<file path="src/rtl/keccak_pad_pkg.sv">
`default_nettype none
// ============================================================================
// Module   : keccak_pad_pkg
// Purpose  : Shared constants, domain-separation byte and FSM state type for
//            the keccak_pad message feeder.
// Config   : KECCAK_PAD_SHA3_EN defined   -> DS = 0x06 (SHA-3 suffix)
//            KECCAK_PAD_SHA3_EN undefined -> DS = 0x01 (Keccak pad10*1)
// Revision : 1.0  initial release
// ============================================================================
package keccak_pad_pkg;

   localparam int N              = 64;                 // core lane/word width
   localparam int RATE_WORDS_DEF = 17;                 // 1088-bit rate
   localparam int BYTES_W_DEF    = $clog2(N / 8) + 1;  // byte-count field width
   localparam int WCNT_W         = 5;                  // holds 0..23

   localparam logic [7:0] DS_KECCAK = 8'h01;
   localparam logic [7:0] DS_SHA3   = 8'h06;

   function automatic logic [7:0] ds_byte(input logic sha3);
      return sha3 ? DS_SHA3 : DS_KECCAK;
   endfunction

`ifdef KECCAK_PAD_SHA3_EN
   localparam logic [7:0] DS = ds_byte(1'b1);
`else
   localparam logic [7:0] DS = ds_byte(1'b0);
`endif

   typedef enum logic [1:0] {
      IDLE   = 2'd0,
      ABSORB = 2'd1,
      PAD    = 2'd2,
      LAST   = 2'd3
   } pad_state_t;

endpackage
`default_nettype wire

</file>
<file path="src/rtl/keccak_pad_word.sv">
`default_nettype none
// ============================================================================
// Module   : keccak_pad_word
// Purpose  : Combinational byte masker / inserter for one padded word.
//            Bytes below k pass through, byte k becomes ds when ds_en is set,
//            every other byte is zero; final_bit ORs into bit N-1.
// Ports    : data      in  N        raw message word
//            k         in  BYTES_W  number of valid low bytes (N/8 = all)
//            ds_en     in  1        insert ds at byte k
//            ds        in  8        domain-separation byte
//            final_bit in  1        set bit N-1 (closing pad bit)
//            padded    out N        resulting word
// Revision : 1.0  initial release
// ============================================================================
module keccak_pad_word
   import keccak_pad_pkg::*;
#(
   parameter int BYTES_W = BYTES_W_DEF
) (
   input  logic [N-1:0]       data,
   input  logic [BYTES_W-1:0] k,
   input  logic               ds_en,
   input  logic [7:0]         ds,
   input  logic               final_bit,
   output logic [N-1:0]       padded
);

   always_comb begin
      padded = '0;
      for (int i = 0; i < N / 8; i++) begin
         if (BYTES_W'(i) < k)
            padded[8*i +: 8] = data[8*i +: 8];
         else if ((BYTES_W'(i) == k) && ds_en)
            padded[8*i +: 8] = ds;
      end
      // The closing bit may share a byte with ds (ds|0x80 in one byte).
      padded[N-1] = padded[N-1] | final_bit;
   end

endmodule
`default_nettype wire

</file>
<file path="src/rtl/keccak_pad.sv">
`default_nettype none
// ============================================================================
// Module   : keccak_pad
// Purpose  : Upstream feeder for the keccak core. Applies multi-rate padding
//            to a byte-granular word stream and cuts it into RATE_WORDS-word
//            blocks. One message in flight at a time.
// Config   : KECCAK_PAD_SHA3_EN selects the SHA-3 domain byte (see package).
// Ports    : Clock, Reset (sync, active high)
//            Msg_data/Msg_bytes/Msg_valid/Msg_last  in   message stream
//            Msg_ready                              out  word accepted
//            Start       out  one-cycle message-start pulse to core
//            Din         out  padded word to core
//            Din_valid   out  Din transferred this cycle
//            Last_block  out  pulse after final block fully written
//            Buffer_full in   core buffer full, stalls transfers
//            Ready       in   core idle, may begin a new message
// Revision : 1.0  initial release
// ============================================================================
module keccak_pad
   import keccak_pad_pkg::*;
#(
   parameter int RATE_WORDS = RATE_WORDS_DEF,
   parameter int BYTES_W    = BYTES_W_DEF
) (
   input  logic               Clock,
   input  logic               Reset,
   input  logic [N-1:0]       Msg_data,
   input  logic [BYTES_W-1:0] Msg_bytes,
   input  logic               Msg_valid,
   input  logic               Msg_last,
   output logic               Msg_ready,
   output logic               Start,
   output logic [N-1:0]       Din,
   output logic               Din_valid,
   output logic               Last_block,
   input  logic               Buffer_full,
   input  logic               Ready
);

   localparam logic [BYTES_W-1:0] FULL_K   = BYTES_W'(N / 8);
   localparam logic [WCNT_W-1:0]  WCNT_MAX = WCNT_W'(RATE_WORDS - 1);

   pad_state_t          state, state_nxt;
   logic [WCNT_W-1:0]   wcnt, wcnt_nxt;
   logic                pend_ds, pend_ds_nxt;   // full last word: DS still owed

   logic                at_end;
   logic                short_last;
   logic [N-1:0]        word_data;
   logic [BYTES_W-1:0]  word_k;
   logic                word_ds_en;
   logic                word_final;

   assign at_end     = (wcnt == WCNT_MAX);
   assign short_last = Msg_last && (Msg_bytes < FULL_K);

   keccak_pad_word #(
      .BYTES_W   (BYTES_W)
   ) u_word (
      .data      (word_data),
      .k         (word_k),
      .ds_en     (word_ds_en),
      .ds        (DS),
      .final_bit (word_final),
      .padded    (Din)
   );

   always_ff @(posedge Clock) begin
      if (Reset) begin
         state   <= IDLE;
         wcnt    <= '0;
         pend_ds <= 1'b0;
      end else begin
         state   <= state_nxt;
         wcnt    <= wcnt_nxt;
         pend_ds <= pend_ds_nxt;
      end
   end

   always_comb begin
      state_nxt   = state;
      wcnt_nxt    = wcnt;
      pend_ds_nxt = pend_ds;
      Start       = 1'b0;
      Msg_ready   = 1'b0;
      Din_valid   = 1'b0;
      Last_block  = 1'b0;
      word_data   = '0;
      word_k      = '0;
      word_ds_en  = 1'b0;
      word_final  = 1'b0;

      case (state)
         IDLE: begin
            // Gated by Reset so Start stays low while reset is held.
            if (Msg_valid && Ready && !Reset) begin
               Start       = 1'b1;
               state_nxt   = ABSORB;
               wcnt_nxt    = '0;
               pend_ds_nxt = 1'b0;
            end
         end

         ABSORB: begin
            Msg_ready  = !Buffer_full;
            Din_valid  = Msg_valid && !Buffer_full;
            word_data  = Msg_data;
            // Non-last words pass whole; with k = N/8 no byte index matches
            // k, so ds_en may simply follow Msg_last.
            word_k     = Msg_last ? Msg_bytes : FULL_K;
            word_ds_en = Msg_last;
            word_final = short_last && at_end;
            if (Din_valid) begin
               wcnt_nxt = at_end ? '0 : wcnt + 1'b1;
               if (Msg_last) begin
                  if (short_last && at_end) begin
                     state_nxt = LAST;
                  end else begin
                     state_nxt   = PAD;
                     pend_ds_nxt = !short_last;
                  end
               end
            end
         end

         PAD: begin
            Din_valid  = !Buffer_full;
            word_ds_en = pend_ds;
            word_final = at_end;
            if (Din_valid) begin
               pend_ds_nxt = 1'b0;
               wcnt_nxt    = at_end ? '0 : wcnt + 1'b1;
               if (at_end)
                  state_nxt = LAST;
            end
         end

         LAST: begin
            Last_block = 1'b1;
            state_nxt  = IDLE;
            wcnt_nxt   = '0;
         end

         default: begin
            state_nxt = IDLE;
         end
      endcase
   end

`ifndef SYNTHESIS
   always_ff @(posedge Clock) begin
      if (!Reset && (state == ABSORB) && Msg_valid)
         assert ((Msg_bytes <= FULL_K) && (Msg_last || (Msg_bytes == FULL_K)))
            else $error("keccak_pad: illegal Msg_bytes %0d", Msg_bytes);
   end
`endif

endmodule
`default_nettype wire

</file>
<file path="config.mk">
export PLATFORM = asap7
export DESIGN_NAME = keccak_pad
export DESIGN_NICKNAME = d
export VERILOG_FILES = /design/src/rtl/keccak_pad_pkg.sv /design/src/rtl/keccak_pad_word.sv /design/src/rtl/keccak_pad.sv
export SDC_FILE = /design/constraint.sdc
export NUM_CORES = 1
export LEC_CHECK = 0
export BUFFER_PORTS_ARGS = -buffer_cell BUFx2_ASAP7_75t_R
export CAP_MARGIN = 10
export CORE_ASPECT_RATIO = 1.5
export CORE_UTILIZATION = 30
export CORNER = BC
export CTS_BUF_LIST = BUFx4_ASAP7_75t_R
export DETAILED_ROUTE_END_ITERATION = 10
export GPL_ROUTABILITY_DRIVEN = 0
export PLACE_DENSITY = 0.69
export SLEW_MARGIN = 15
export SYNTH_ARGS = -nofsm -noshare
export SYNTH_HDL_FRONTEND = slang
export SYNTH_SLANG_ARGS = --single-unit
</file>
<file path="constraint.sdc">
# times in ps, capacitances in fF
create_clock -name Clock -period 540 [get_ports Clock]
set_input_delay 0 -clock Clock [delete_from_list [all_inputs] [get_ports Clock]]
set_output_delay 0 -clock Clock [all_outputs]
set_load 5 [all_outputs]
</file>
* After elaboration in Yosys (flattened, before gate mapping)
Cells that the tools add are included.
Widths: inputs -> output; s select.
** Word-level totals
- Bits in registers :: 8
- Bits in latches :: 0
- Memory bits (writable) :: 0
- Memory bits (read-only) :: 0
- Word-level logic and storage cells :: 97
- Memories kept :: 0
** Cells by class
- Add/subtract/negate cells :: 1
- $mul :: 0
- Divide/modulo/power cells :: 0
- $lt $le $gt $ge :: 9
- Eq/ne operators :: 17
- Shifts and indexed selects :: 0
- Multiplexer cells :: 44
- Bitwise gates (word level) :: 1
- Reductions and logical operators :: 22
** Operators with widths (number)
- $mux 64 :: 1
- $mux 8 :: 8
- $mux 5 :: 4
- $pmux 5 s4 :: 1
- $mux 1 :: 18
- $eq 3x4->1 const A :: 4
- $lt 3x4->1 const A :: 4
- $logic_and 1x1->1 :: 13
- $ne 2x2->1 const B :: 6
- $mux 2 :: 5
- $eq 2x4->1 const A :: 2
- $lt 1x4->1 const A :: 2
- $lt 2x4->1 const A :: 2
- $mux 4 :: 2
- $pmux 2 s4 :: 1
- $pmux 1 s2 :: 3
- $reduce_and 6->1 :: 1
- $add 5x1->5 const B :: 1
- $eq 5x5->1 const B :: 1
- $reduce_and 5->1 :: 1
- $eq 1x4->1 const A :: 1
- $eq 2x2->1 const B :: 2
- $logic_not 4->1 :: 1
- $lt 4x4->1 const B :: 1
- 7 further kinds :: 9

* Logic depth before layout (Yosys ltp)
Gate-level depths: netlist of the first run.
- Depth after elaboration :: 7
- Gate-level depth with buffers :: 7
- Gate-level depth less buffers :: 5

* Cells and area by module
A second synthesis of the first run with hierarchy kept.
** Second synthesis, totals
- Cell total of the unflattened synthesis :: 256
- Area total of the unflattened synthesis :: 26.725 um^2
** Modules (own cells, without submodules)
- keccak_pad :: instances 1, cells each 155, area an instance 15.571 um^2
- keccak_pad_word :: instances 1, cells each 101, area an instance 11.154 um^2

* Worst setup path after synthesis of the first run
Ideal clock, no wire load.
- Path kind :: reg-to-reg
- From :: reg wcnt[0]
- To :: reg pend_ds
- Library setup time :: 14.3 ps
- Data arrival time :: 166.4 ps
- Required time :: 525.7 ps
- Path slack :: 359.2 ps
- Stages on the path, launching flop included :: 6
- Path buffers :: 0
- Period minus slack after synthesis :: 180.8 ps
- Cell sequence :: DFFHQNx1 INVx3 OR5x2 OA211x2 OA211x2 AOI211x1
** On the way
- Cells in the longest elaborated chain, start to end :: 4
** RTL lines
- start: declaration :: RTL line keccak_pad.sv:44 : logic [WCNT_W-1:0] wcnt, wcnt_nxt;
- start signal: assignment :: RTL line keccak_pad.sv:75 : wcnt <= wcnt_nxt;
- $eq 5x5->1 :: RTL line keccak_pad.sv:54 : assign at_end = (wcnt == WCNT_MAX);
- $logic_and 1x1->1 :: RTL line keccak_pad.sv:116 : if (short_last && at_end) begin
- $ne 2x2->1 (no line)
- $reduce_and 6->1 (no line)
- end signal: assignment :: RTL line keccak_pad.sv:76 : pend_ds <= pend_ds_nxt;
- end: declaration :: RTL line keccak_pad.sv:45 : logic pend_ds, pend_ds_nxt;
No other way between the ends.
A chain may end at the register's enable or synchronous reset.

* Worst setup path after layout of the first run
- From :: reg state[0]
- To :: out Din[23]
** On the way
- Cells in the longest elaborated chain, start to end :: 4
** RTL lines
- start: declaration :: RTL line keccak_pad.sv:43 : pad_state_t state, state_nxt;
- start signal: assignment :: RTL line keccak_pad.sv:74 : state <= state_nxt;
- $eq 2x1->1 (*) :: RTL line keccak_pad.sv:93 : case (state)
- $mux 4 :: RTL line keccak_pad.sv:93
- $lt 2x4->1 :: RTL line keccak_pad_word.sv:31 : if (BYTES_W'(i) < k)
- $mux 8 (*) :: RTL line keccak_pad_word.sv:31
- end: declaration :: RTL line keccak_pad.sv:33 : output logic [N-1:0] Din,
Every way passes the cells marked *; elsewhere a longest branch is shown, timed or not.

==> impl_results.md, run 1 <==
- Status: finished clean
- Count of max-cap constraint violations: 0
- Final Max Slew Viols: 0
- Synth cell types: 28
- Relative slew slack: around three quarters
- Final wirelength: 596 um
- Initial DRC Count: 13
- Fin nets: roughly 380
- Critical path data required time: 540 ps
- Total gr overflow: 0
- Root buffer cell: BUFx4
- RSZ-0062 raised after global routing: false
- Post-Syn Instances: between 150 and 200
- Die width: 8.14 um
- Part of the power in the clock network: 12.4%
- Pleak: between 15 and 20 nW
- Clock tree buffer depth: 2
- Delay of the slowest critical-path stage: 65 ps
- Area grow syn2layout: 69.7%
- Switching share of power: between 40% and 50%
- Critical Path Start Type: register
- CP delay by family, top: compound AO/OA/AOI/OAI gates
- Tcrit/Tclk final: 51.9%
- Final setup fails: 0
- Worst Hold Slack: 0.553 ps
- Via Count: 2079
- GR Util All Layers: about 7.5%
- Largest net degree at the start of global routing: 27
- Reg-to-reg slack, setup: 341 ps
- Pwr Density: 5940 nW/um^2
- Achievable Freq: 3570 MHz
- CP arrival: approximately 280 ps
- CP max FO: 26
- Leading area contributor after synthesis: AND2x2
- Crit path cell chain: INVx1 > AND2x2 > OA21x2 > OA21x2 > AND2x2 > BUFx2
- Setup_tns: 0 ps
- Internal Power: 0.0000907 W
- Share of layout cells above drive strength 1: 70.0%
- Yosys top cell area share: 21.6%
- Flop and latch count out of synthesis: 8
- DRC Markers: 0
- Rows: 33
- Post-DP Area: 28.3 um^2
- Worst min-delay path class: in2reg
- Num CTS Buffers: 3
- TritonCTS clock tree: built
- Mapped Area: 17.0 um^2
- Vias in the first global route: 1985
- Ys flop type: DFFHQNx1
- Final Hold Viols: 0
- CTS clock-pin slew for the worst setup and hold paths: a little under 10 ps
- Largest cells by area after synthesis: AND2x2 (22%), DFFHQNx1 (14%), AND3x1 (13%)
- Commonest non-fill, non-tap cell in the layout: BUFx2
- Buffers on Ports: 141
- Avg WL per Cell: between 1.5 and 2 um
- Sequential power share: between 10% and 20%
- First-pass GRT wire length: between 800 and 900 um
- Sw Pwr: 0.0000805 W
- Post-synth ARST share: 0%
- Via density: 5.63
- Synth warn: 1
- Initial Util: 31.2%
- H-tree lvl count: 1
- Die height: 11.2 um
- Peak VDD IR: 0.000806 V
- Fin crit period: 280 ps
- Most frequent cells in the layout: BUFx2 (144), AND2x2 (42), AND3x1 (25), INVx1 (17), OA21x2 (11)
- IO Pins: 142
- Worst-Skew Late Latency: ~35 ps
- Post-Syn Nets: 241
- Critical path endpoint category: output pin
- Antenna cells: 0
- Post-DRT Antenna Nets: 0
- Post-Layout Inst Area: 28.8 um^2
- Setup Skew: 0.925 ps
- Synth Area per Inst: about 0.1 um^2
- Post-synthesis sequential area ratio: 13.7%
- Crit path max-delay cell type: DFFHQNx1
- Worst Path Buf+Inv: 2
- Comb power frac: between 60% and 70%
- Kind of critical path: reg2out
- Measured slew at the worst slew-check pin: about 81 ps
- Clock Sinks: 8
- Die ar.: around 91 um^2
- Core area: 54.4 um^2
- Hpwl dp: 527 um
- Pre-antenna DRT Iters: 3
## cell families after synthesis
kind of cell    Yosys count  synth area share, %
xor+xnor                  2                 1.89
flops                     8                 13.7
buf+inv                  29                 10.0
compound gates           40                 27.6
simple gates             88                 46.8
## per-layer routing
layer,wire [um],vias to the layer above,GRT usage [%]
M1,-,844,-
M2,196,983,14.5
M3,255,183,14.2
M4,82,69,3.37
M5,61,0,4.95
M6,0,0,0
M7,0,-,0
## state kept, by name, summed over array words and instances (netlist names)
name     flops
pend_ds      1
wcnt         5
state        2
## final cells by class
type	instances	area, um^2
Fill cell	339	25.5
Multi-Input combinational cell	130	12.9
Timing Repair Buffer	144	10.5
Sequential cell	8	2.33
Tap cell	66	1.92
Inverter	18	0.816
Clock buffer	3	0.306
## power groups by stage
| stage | Combinational (W) | Clock (W) | Sequential, W |
|---|---|---|---|
| 2_1_floorplan | 0.0000904 | 0 | 0.0000283 |
| 3_3_place_gp | 0.000118 | 0 | 0.0000320 |
| 3_5_place_dp | 0.000119 | 0 | 0.0000321 |
| 4_1_cts | 0.000119 | 0.0000212 | 0.0000315 |
| 5_1_grt | 0.000123 | 0.0000221 | 0.0000317 |
| 6_report | 0.000119 | 0.0000212 | 0.0000315 |
## through the flow
step	cells	util, %	setup slack (ps)	power, W
finish	369	53.0	260	0.000171
global route	369	53.0	248	0.000177
CTS	369	53.0	259	0.000172
detailed placement	363	52.1	297	0.000151
global placement	363	52.1	299	0.000150
floorplan	167	-	359	0.000119
## synth_stat cells (2+ instances only)
master     n
AND5x1     2
AND2x2    42
OA21x2    11
BUFx2      9
AND3x1    25
AOI21x1    5
DFFHQNx1   8
AO21x1     5
OA211x2    6
AOI211x1   3
AO22x1     2
OAI21x1    5
AO32x1     2
NOR2x1     5
NAND2x1    7
INVx1     17
OR4x1      2
## tightest hold or removal path, stage by stage
cell	delay [ps]
BUFx2	10
BUFx2	13
BUFx2	15
AOI211x1	7
## worst paths after layout
check / end / from / depth (start not counted)
hold / removal: state[0] / Reset / 4
setup reg to reg: wcnt[0] / state[1] / 5
setup / recovery: Din[23] / state[0] / 6
hold reg to reg: pend_ds / pend_ds / 1
## what timing repair did
| item | in CTS | in global routing |
|---|---|---|
| hold buffers | 3 | 0 |
| endpoints found under the hold margin | 7 | 0 |
| setup buffers | 0 | 0 |
| endpoints found under the setup margin | 0 | 0 |
| gates resized for setup | 0 | 0 |
No activity file was read; power rests on OpenSTA's default activity.
==> run 2: changes to the inputs <==
--- a/config.mk
+++ b/config.mk
@@ -13,7 +13,7 @@
 export CTS_BUF_LIST = BUFx4_ASAP7_75t_R
 export DETAILED_ROUTE_END_ITERATION = 10
 export GPL_ROUTABILITY_DRIVEN = 0
-export PLACE_DENSITY = 0.69
+export PLACE_DENSITY = 0.71
 export SLEW_MARGIN = 15
 export SYNTH_ARGS = -nofsm -noshare
 export SYNTH_HDL_FRONTEND = slang
==> constraint.sdc (replaced) <==
# times in ps, capacitances in fF
create_clock -name Clock -period 250 [get_ports Clock]
set_input_delay 0 -clock Clock [delete_from_list [all_inputs] [get_ports Clock]]
set_output_delay 0 -clock Clock [all_outputs]
set_load 5 [all_outputs]
==> run 2 against run 1 <==
Net effect: first-iteration DRC count rose by 150%; flip-flop and latch count did not move; clock skew fell by 0.075 ps; routed wire length did not move; power rose by 120%; hold slack got worse by 0.28 ps; via count fell by 0.77%; combinational power rose by 130%; register-to-register slack got worse by 280 ps; worst setup slack got worse by 230 ps; largest power group unchanged.
==> impl_results.md, run 2 (synthesis results as in run 1) <==
- Post-DRT Antenna Nets: 0 (unchanged)
- Peak VDD IR: 0.00230 V (+180%)
- GR Util All Layers: 7.77% (+0.28 points)
- Delay of the slowest critical-path stage: 37 ps (-28 ps)
- Status: finished clean
- Clock Sinks: 8 (unchanged)
- CP max FO: 20 (-23%)
- Setup_tns: 0 ps (unchanged)
- Top reg by flops: wcnt
- Final wirelength: 596 um (unchanged)
- RR Startpoint: wcnt[0]
- Antenna cells: 0 (unchanged)
- Critical Path Start: state[0]
- Pleak: 19.3 nW (+1.7%)
- Hold buffer count at cts: 3 (unchanged)
- Critical Path Start Type: register
- Pre-antenna DRT Iters: 3 (unchanged)
- Clock tree buffer depth: 2 (unchanged)
- Buffers on Ports: 141 (unchanged)
- Worst-Skew Late Latency: 35 ps (about the same)
- Via density: 5.55 (-1.6%)
- Worst min-delay path class: in2reg
- Count of max-cap constraint violations: 0 (unchanged)
- Die width: 8.14 um (unchanged)
- Worst Hold Slack: 0.270 ps (-0.283 ps)
- Tcrit/Tclk final: 88.2%
- Most frequent cells in the layout: BUFx2 (144), AND2x2 (42), AND3x1 (25), INVx1 (17), OA21x2 (11)
- DRT M2 WL: 195 um (-0.51%)
- Internal Power: 0.000199 W (+120%)
- Setup Skew: 0.850 ps (-0.0755 ps)
- Top Registers: wcnt (5), state (2), pend_ds (1)
- DRC Markers: 0 (unchanged)
- Final Max Slew Viols: 0 (unchanged)
- CTS clock-pin slew for the worst setup and hold paths: 10 ps (about the same)
- Part of the power in the clock network: 12.2% (-0.2 points)
- TritonCTS clock tree: built
- Share of layout cells above drive strength 1: 70.3% (+0.29 points)
- Final Hold Viols: 0 (unchanged)
- IO Pins: 142 (unchanged)
- RSZ-0062 raised after global routing: false
- Avg WL per Cell: 1.60 um (-0.81%)
- Via Count: 2063 (-0.77%)
- Initial DRC Count: 32 (+19)
- Final core utilization: 53.5% (+0.48 points)
- Rows: 33 (unchanged)
- CP delay by family, top: compound AO/OA/AOI/OAI gates
- Post-CTS Setup Inserts: 0 (unchanged)
- Fin crit period: 221 ps
- Initial Util: 31.2% (unchanged)
- Largest register FFs: 5 (unchanged)
- Relative slew slack: 74.1% (-0.67 points)
- Comb power frac: 71.5% (+2.3 points)
- Worst Path Buf+Inv: 2 (unchanged)
- Core area: 54.4 um^2 (unchanged)
- Crit path cell chain: INVx1 > AND2x2 > OA21x2 > OA21x2 > AND2x2 > BUFx2
- Sequential power share: 16.2% (-2.2 points)
- Detail Route M3 WL: 254 um (-0.39%)
- H-tree lvl count: 1 (unchanged)
- Largest net degree at the start of global routing: 21 (-22%)
- Placed cells: 366 (+0.83%)
- Switching share of power: 46.7% (-0.28 points)
- M4 WL post-DR: 79 um (-3.7%)
- Total gr overflow: 0 (unchanged)
- Final Non-Filler Cells: 372 (+0.81%)
- Commonest non-fill, non-tap cell in the layout: BUFx2
- Achievable Freq: 4530 MHz
- Fin nets: 382 (+0.79%)
- Hpwl dp: 537 um (+1.8%)
- Die ar.: 91.3 um^2 (unchanged)
- PostCTS Resize Cnt: 0 (unchanged)
- Num CTS Buffers: 3 (unchanged)
- Vias in the first global route: 1985 (unchanged)
- CP arrival: 221 ps (-60 ps)
- Critical path data required time: 250 ps (-290 ps)
- Area grow syn2layout: 71.2%
- Root buffer cell: BUFx4
- First-pass GRT wire length: 921 um (+3.5%)
- Sw Pwr: 0.000175 W (+120%)
- Pwr Density: 12900 nW/um^2 (+120%)
- Die height: 11.2 um (unchanged)
- Final setup fails: 0 (unchanged)
- Critical path endpoint category: output pin
- Kind of critical path: reg2out
- Highest Signal Layer: M5
- Hold path start: Reset
- Measured slew at the worst slew-check pin: 82.9 ps (+2.16 ps)
- Crit path max-delay cell type: DFFHQNx1
-- run 2: layer usage --
| layer | vias up | track usage (%) |
|---|---|---|
| M1 | 850 | - |
| M3 | 177 | 14.7 |
| M5 | 0 | 5.19 |
| M2 | 968 | 15.3 |
| M4 | 68 | 3.10 |
| M6 | 0 | 0 |
| M7 | - | 0 |
-- run 2: power groups by stage --
| stage | sequential, W | combinational, W | clock [W] |
|---|---|---|---|
| 2_1_floorplan | 0.0000611 | 0.000195 | 0 |
| 3_3_place_gp | 0.0000620 | 0.000267 | 0 |
| 3_5_place_dp | 0.0000621 | 0.000268 | 0 |
| 4_1_cts | 0.0000608 | 0.000270 | 0.0000453 |
| 5_1_grt | 0.0000612 | 0.000279 | 0.0000476 |
| 6_report | 0.0000608 | 0.000268 | 0.0000458 |
-- run 2: stage by stage --
step / cell area, um^2 / total power, W / setup slack (ps)
floorplan: 17.0 / 0.000256 / 69.2
global placement: 28.6 / 0.000329 / 66.0
detailed placement: 28.6 / 0.000330 / 64.2
CTS: 29.1 / 0.000376 / 29.7
global route: 29.1 / 0.000388 / 20.8
finish: 29.1 / 0.000374 / 29.4
-- run 2: layout make-up --
class | instances | area, um^2
fill | 324 | 25.3
multi-input combinational | 130 | 12.9
timing repair buffer | 147 | 10.8
sequential | 8 | 2.33
tap | 66 | 1.92
inverter | 18 | 0.816
clock buffer | 3 | 0.306
-- run 2: worst paths after layout --
kind	end	slack, ps	depth (start not counted)
max	Din[22]	29	6
min	wcnt[4]	0.3	4
max reg2reg	pend_ds	64	5
min reg2reg	pend_ds	42	1
-- run 2: worst min-delay path: stages --
cell,delay [ps]
BUFx2,10
BUFx2,13
BUFx2,15
AOI211x1,7
==> run 3: changes to the inputs <==
--- a/config.mk
+++ b/config.mk
@@ -5,6 +5,7 @@
 export SDC_FILE = /design/constraint.sdc
 export NUM_CORES = 1
 export LEC_CHECK = 0
+export ABC_CLOCK_PERIOD_IN_PS = 250
 export BUFFER_PORTS_ARGS = -buffer_cell BUFx2_ASAP7_75t_R
 export CAP_MARGIN = 10
 export CORE_ASPECT_RATIO = 1.5
@@ -14,6 +15,7 @@
 export DETAILED_ROUTE_END_ITERATION = 10
 export GPL_ROUTABILITY_DRIVEN = 0
 export PLACE_DENSITY = 0.71
+export RECOVER_POWER = 100
 export SLEW_MARGIN = 15
 export SYNTH_ARGS = -nofsm -noshare
 export SYNTH_HDL_FRONTEND = slang
==> run 3 against run 2 <==
Net effect: routed wire length is the same; design area fell by 0.10%; register-to-register slack got worse by 2 ps; critical path depth unchanged; non-clock buffer count stayed put; critical path type unchanged; critical endpoint unchanged.
==> impl_results.md, run 3 (synthesis results as in run 1) <==
- CP max FO: 20 (unchanged)
- Final Hold Viols: 0 (unchanged)
- H-tree lvl count: 1 (unchanged)
- Worst Hold Depth: 4 (unchanged)
- Final Non-Filler Cells: 372 (unchanged)
- Worst min-delay path class: in2reg
- Antenna cells: 0 (unchanged)
- Hold EP: wcnt[4]
- DRC Markers: 0 (unchanged)
- Tcrit/Tclk final: 88.2% (about the same)
- Root buffer cell: BUFx4
- Initial DRC Count: 32 (unchanged)
- Post-Place Setup Slack: 64.2 ps (unchanged)
- R2R cell count: 5 (unchanged)
- Pwr Density: 12900 nW/um^2 (-0.11%)
- Die height: 11.2 um (unchanged)
- First-pass GRT wire length: 921 um (unchanged)
- Kind of critical path: reg2out
- Peak VDD IR: 0.00230 V (about the same)
- Critical Path Start Type: register
- Top reg by flops: wcnt
- Largest net degree at the start of global routing: 21 (unchanged)
- IO Pins: 142 (unchanged)
- Count of max-cap constraint violations: 0 (unchanged)
- CTS clock-pin slew for the worst setup and hold paths: 10 ps (about the same)
- Final worst-path setup slack: 29.5 ps (+0.135 ps)
- Most frequent cells in the layout: BUFx2 (146), AND2x2 (42), AND3x1 (25), INVx1 (17), OA21x2 (11)
- Detail Route M3 WL: 254 um (unchanged)
- Area grow syn2layout: 71.1%
- Commonest non-fill, non-tap cell in the layout: BUFx2
- M4 WL post-DR: 78 um (-1.3%)
- Hpwl dp: 537 um (unchanged)
- Pleak: 19.2 nW (-0.35%)
- Largest register FFs: 5 (unchanged)
- Die ar.: 91.3 um^2 (unchanged)
- DRT M2 WL: 197 um (+1.0%)
- Measured slew at the worst slew-check pin: 83.2 ps (+0.296 ps)
- Setup Skew: 0.799 ps (-0.0510 ps)
- Reg-to-reg critical path endpoint: pend_ds
- Fin crit period: 220 ps (-0.135 ps)
- Num CTS Buffers: 3 (unchanged)
- Buffers on Ports: 141 (unchanged)
- Status: finished clean
- Setup_tns: 0 ps (unchanged)
- GR Util All Layers: 7.77% (unchanged)
- Top Registers: wcnt (5), state (2), pend_ds (1)
- TritonCTS clock tree: built
- Final Power: 0.000374 W (-0.21%)
- Final wirelength: 596 um (unchanged)
- Highest Signal Layer: M5
- Pre-antenna DRT Iters: 3 (unchanged)
- Share of layout cells above drive strength 1: 70.3% (unchanged)
- Avg WL per Cell: 1.60 um (unchanged)
- Via density: 5.54 (-0.15%)
- Final Max Slew Viols: 0 (unchanged)
- Reg-to-reg slack, setup: 62 ps (-2 ps)
- Clock Sinks: 8 (unchanged)
- Initial Util: 31.2% (unchanged)
- Post-DRT Antenna Nets: 0 (unchanged)
- Via Count: 2060 (-0.15%)
- Total gr overflow: 0 (unchanged)
- Relative slew slack: 74.0% (-0.092 points)
- Clock tree buffer depth: 2 (unchanged)
- Worst-Skew Late Latency: 35 ps (about the same)
- RSZ-0062 raised after global routing: false
- Critical path endpoint category: output pin
- Critical path data required time: 250 ps (about the same)
- Rows: 33 (unchanged)
- Vias in the first global route: 1985 (unchanged)
- Final setup fails: 0 (unchanged)
- Achievable Freq: 4540 MHz (about the same)
- RR Startpoint: state[1]
- Die width: 8.14 um (unchanged)
- Fin nets: 382 (unchanged)
- Placed cells: 366 (unchanged)
- Hold path start: Reset
- Post-CTS Setup Inserts: 0 (unchanged)
- Core area: 54.4 um^2 (unchanged)
- CP arrival: 220 ps (about the same)
run 3: cell count changes in the layout (fill, tap and decap cells not counted):
cell   delta
BUFx2     +2
BUFx3     -2
run 3: how the worst max path moves through the flow:
stage	cells past startpoint	endpoint	start
floorplan	5	pend_ds	wcnt[0]
global placement	5	wcnt[0]	state[1]
detailed placement	5	pend_ds	wcnt[0]
CTS	6	Din[18]	state[0]
global route	6	Din[17]	state[0]
finish	6	Din[22]	state[0]
run 3: repair_timing:
action                    in CTS  in global routing
hold endpoints to repair       7                  0
gates resized for setup        0                  0
hold buffers                   3                  0
run 3: power by group:
group          total (W)  internal [W]  switching, W
Sequential     0.0000607     0.0000560    0.00000472
Clock          0.0000460     0.0000286     0.0000174
Combinational   0.000267      0.000114      0.000153
run 3: final cells by class:
cell class | count | area (um^2)
tap | 66 | 1.92
fill | 324 | 25.3
sequential | 8 | 2.33
clock buffer | 3 | 0.306
inverter | 18 | 0.816
timing repair buffer | 147 | 10.7
multi-input combinational | 130 | 12.9
run 3: routing by layer:
layer  up-vias  global-route usage, %
M7           -                      0
M6           0                      0
M5           0                   5.19
M4          68                   3.10
M3         177                   14.7
M2         965                   15.3
M1         850                      -
run 3: per-stage QoR:
stage	util, %	hold WS (ps)	instance area, um^2
after floorplan	-	-4.74	17.0
after global placement	52.5	14.1	28.6
after detailed placement	52.5	13.8	28.6
after CTS	53.5	0.361	29.1
after global routing	53.4	1.37	29.1
final	53.4	0.189	29.1
run 3: worst max-delay path, stage by stage, from the launching register on:
cell and delay, ps:
DFFHQNx1 37, INVx1 14, AND2x2 27, OA21x2 37, OA21x2 30, AND2x2 17, BUFx2 19
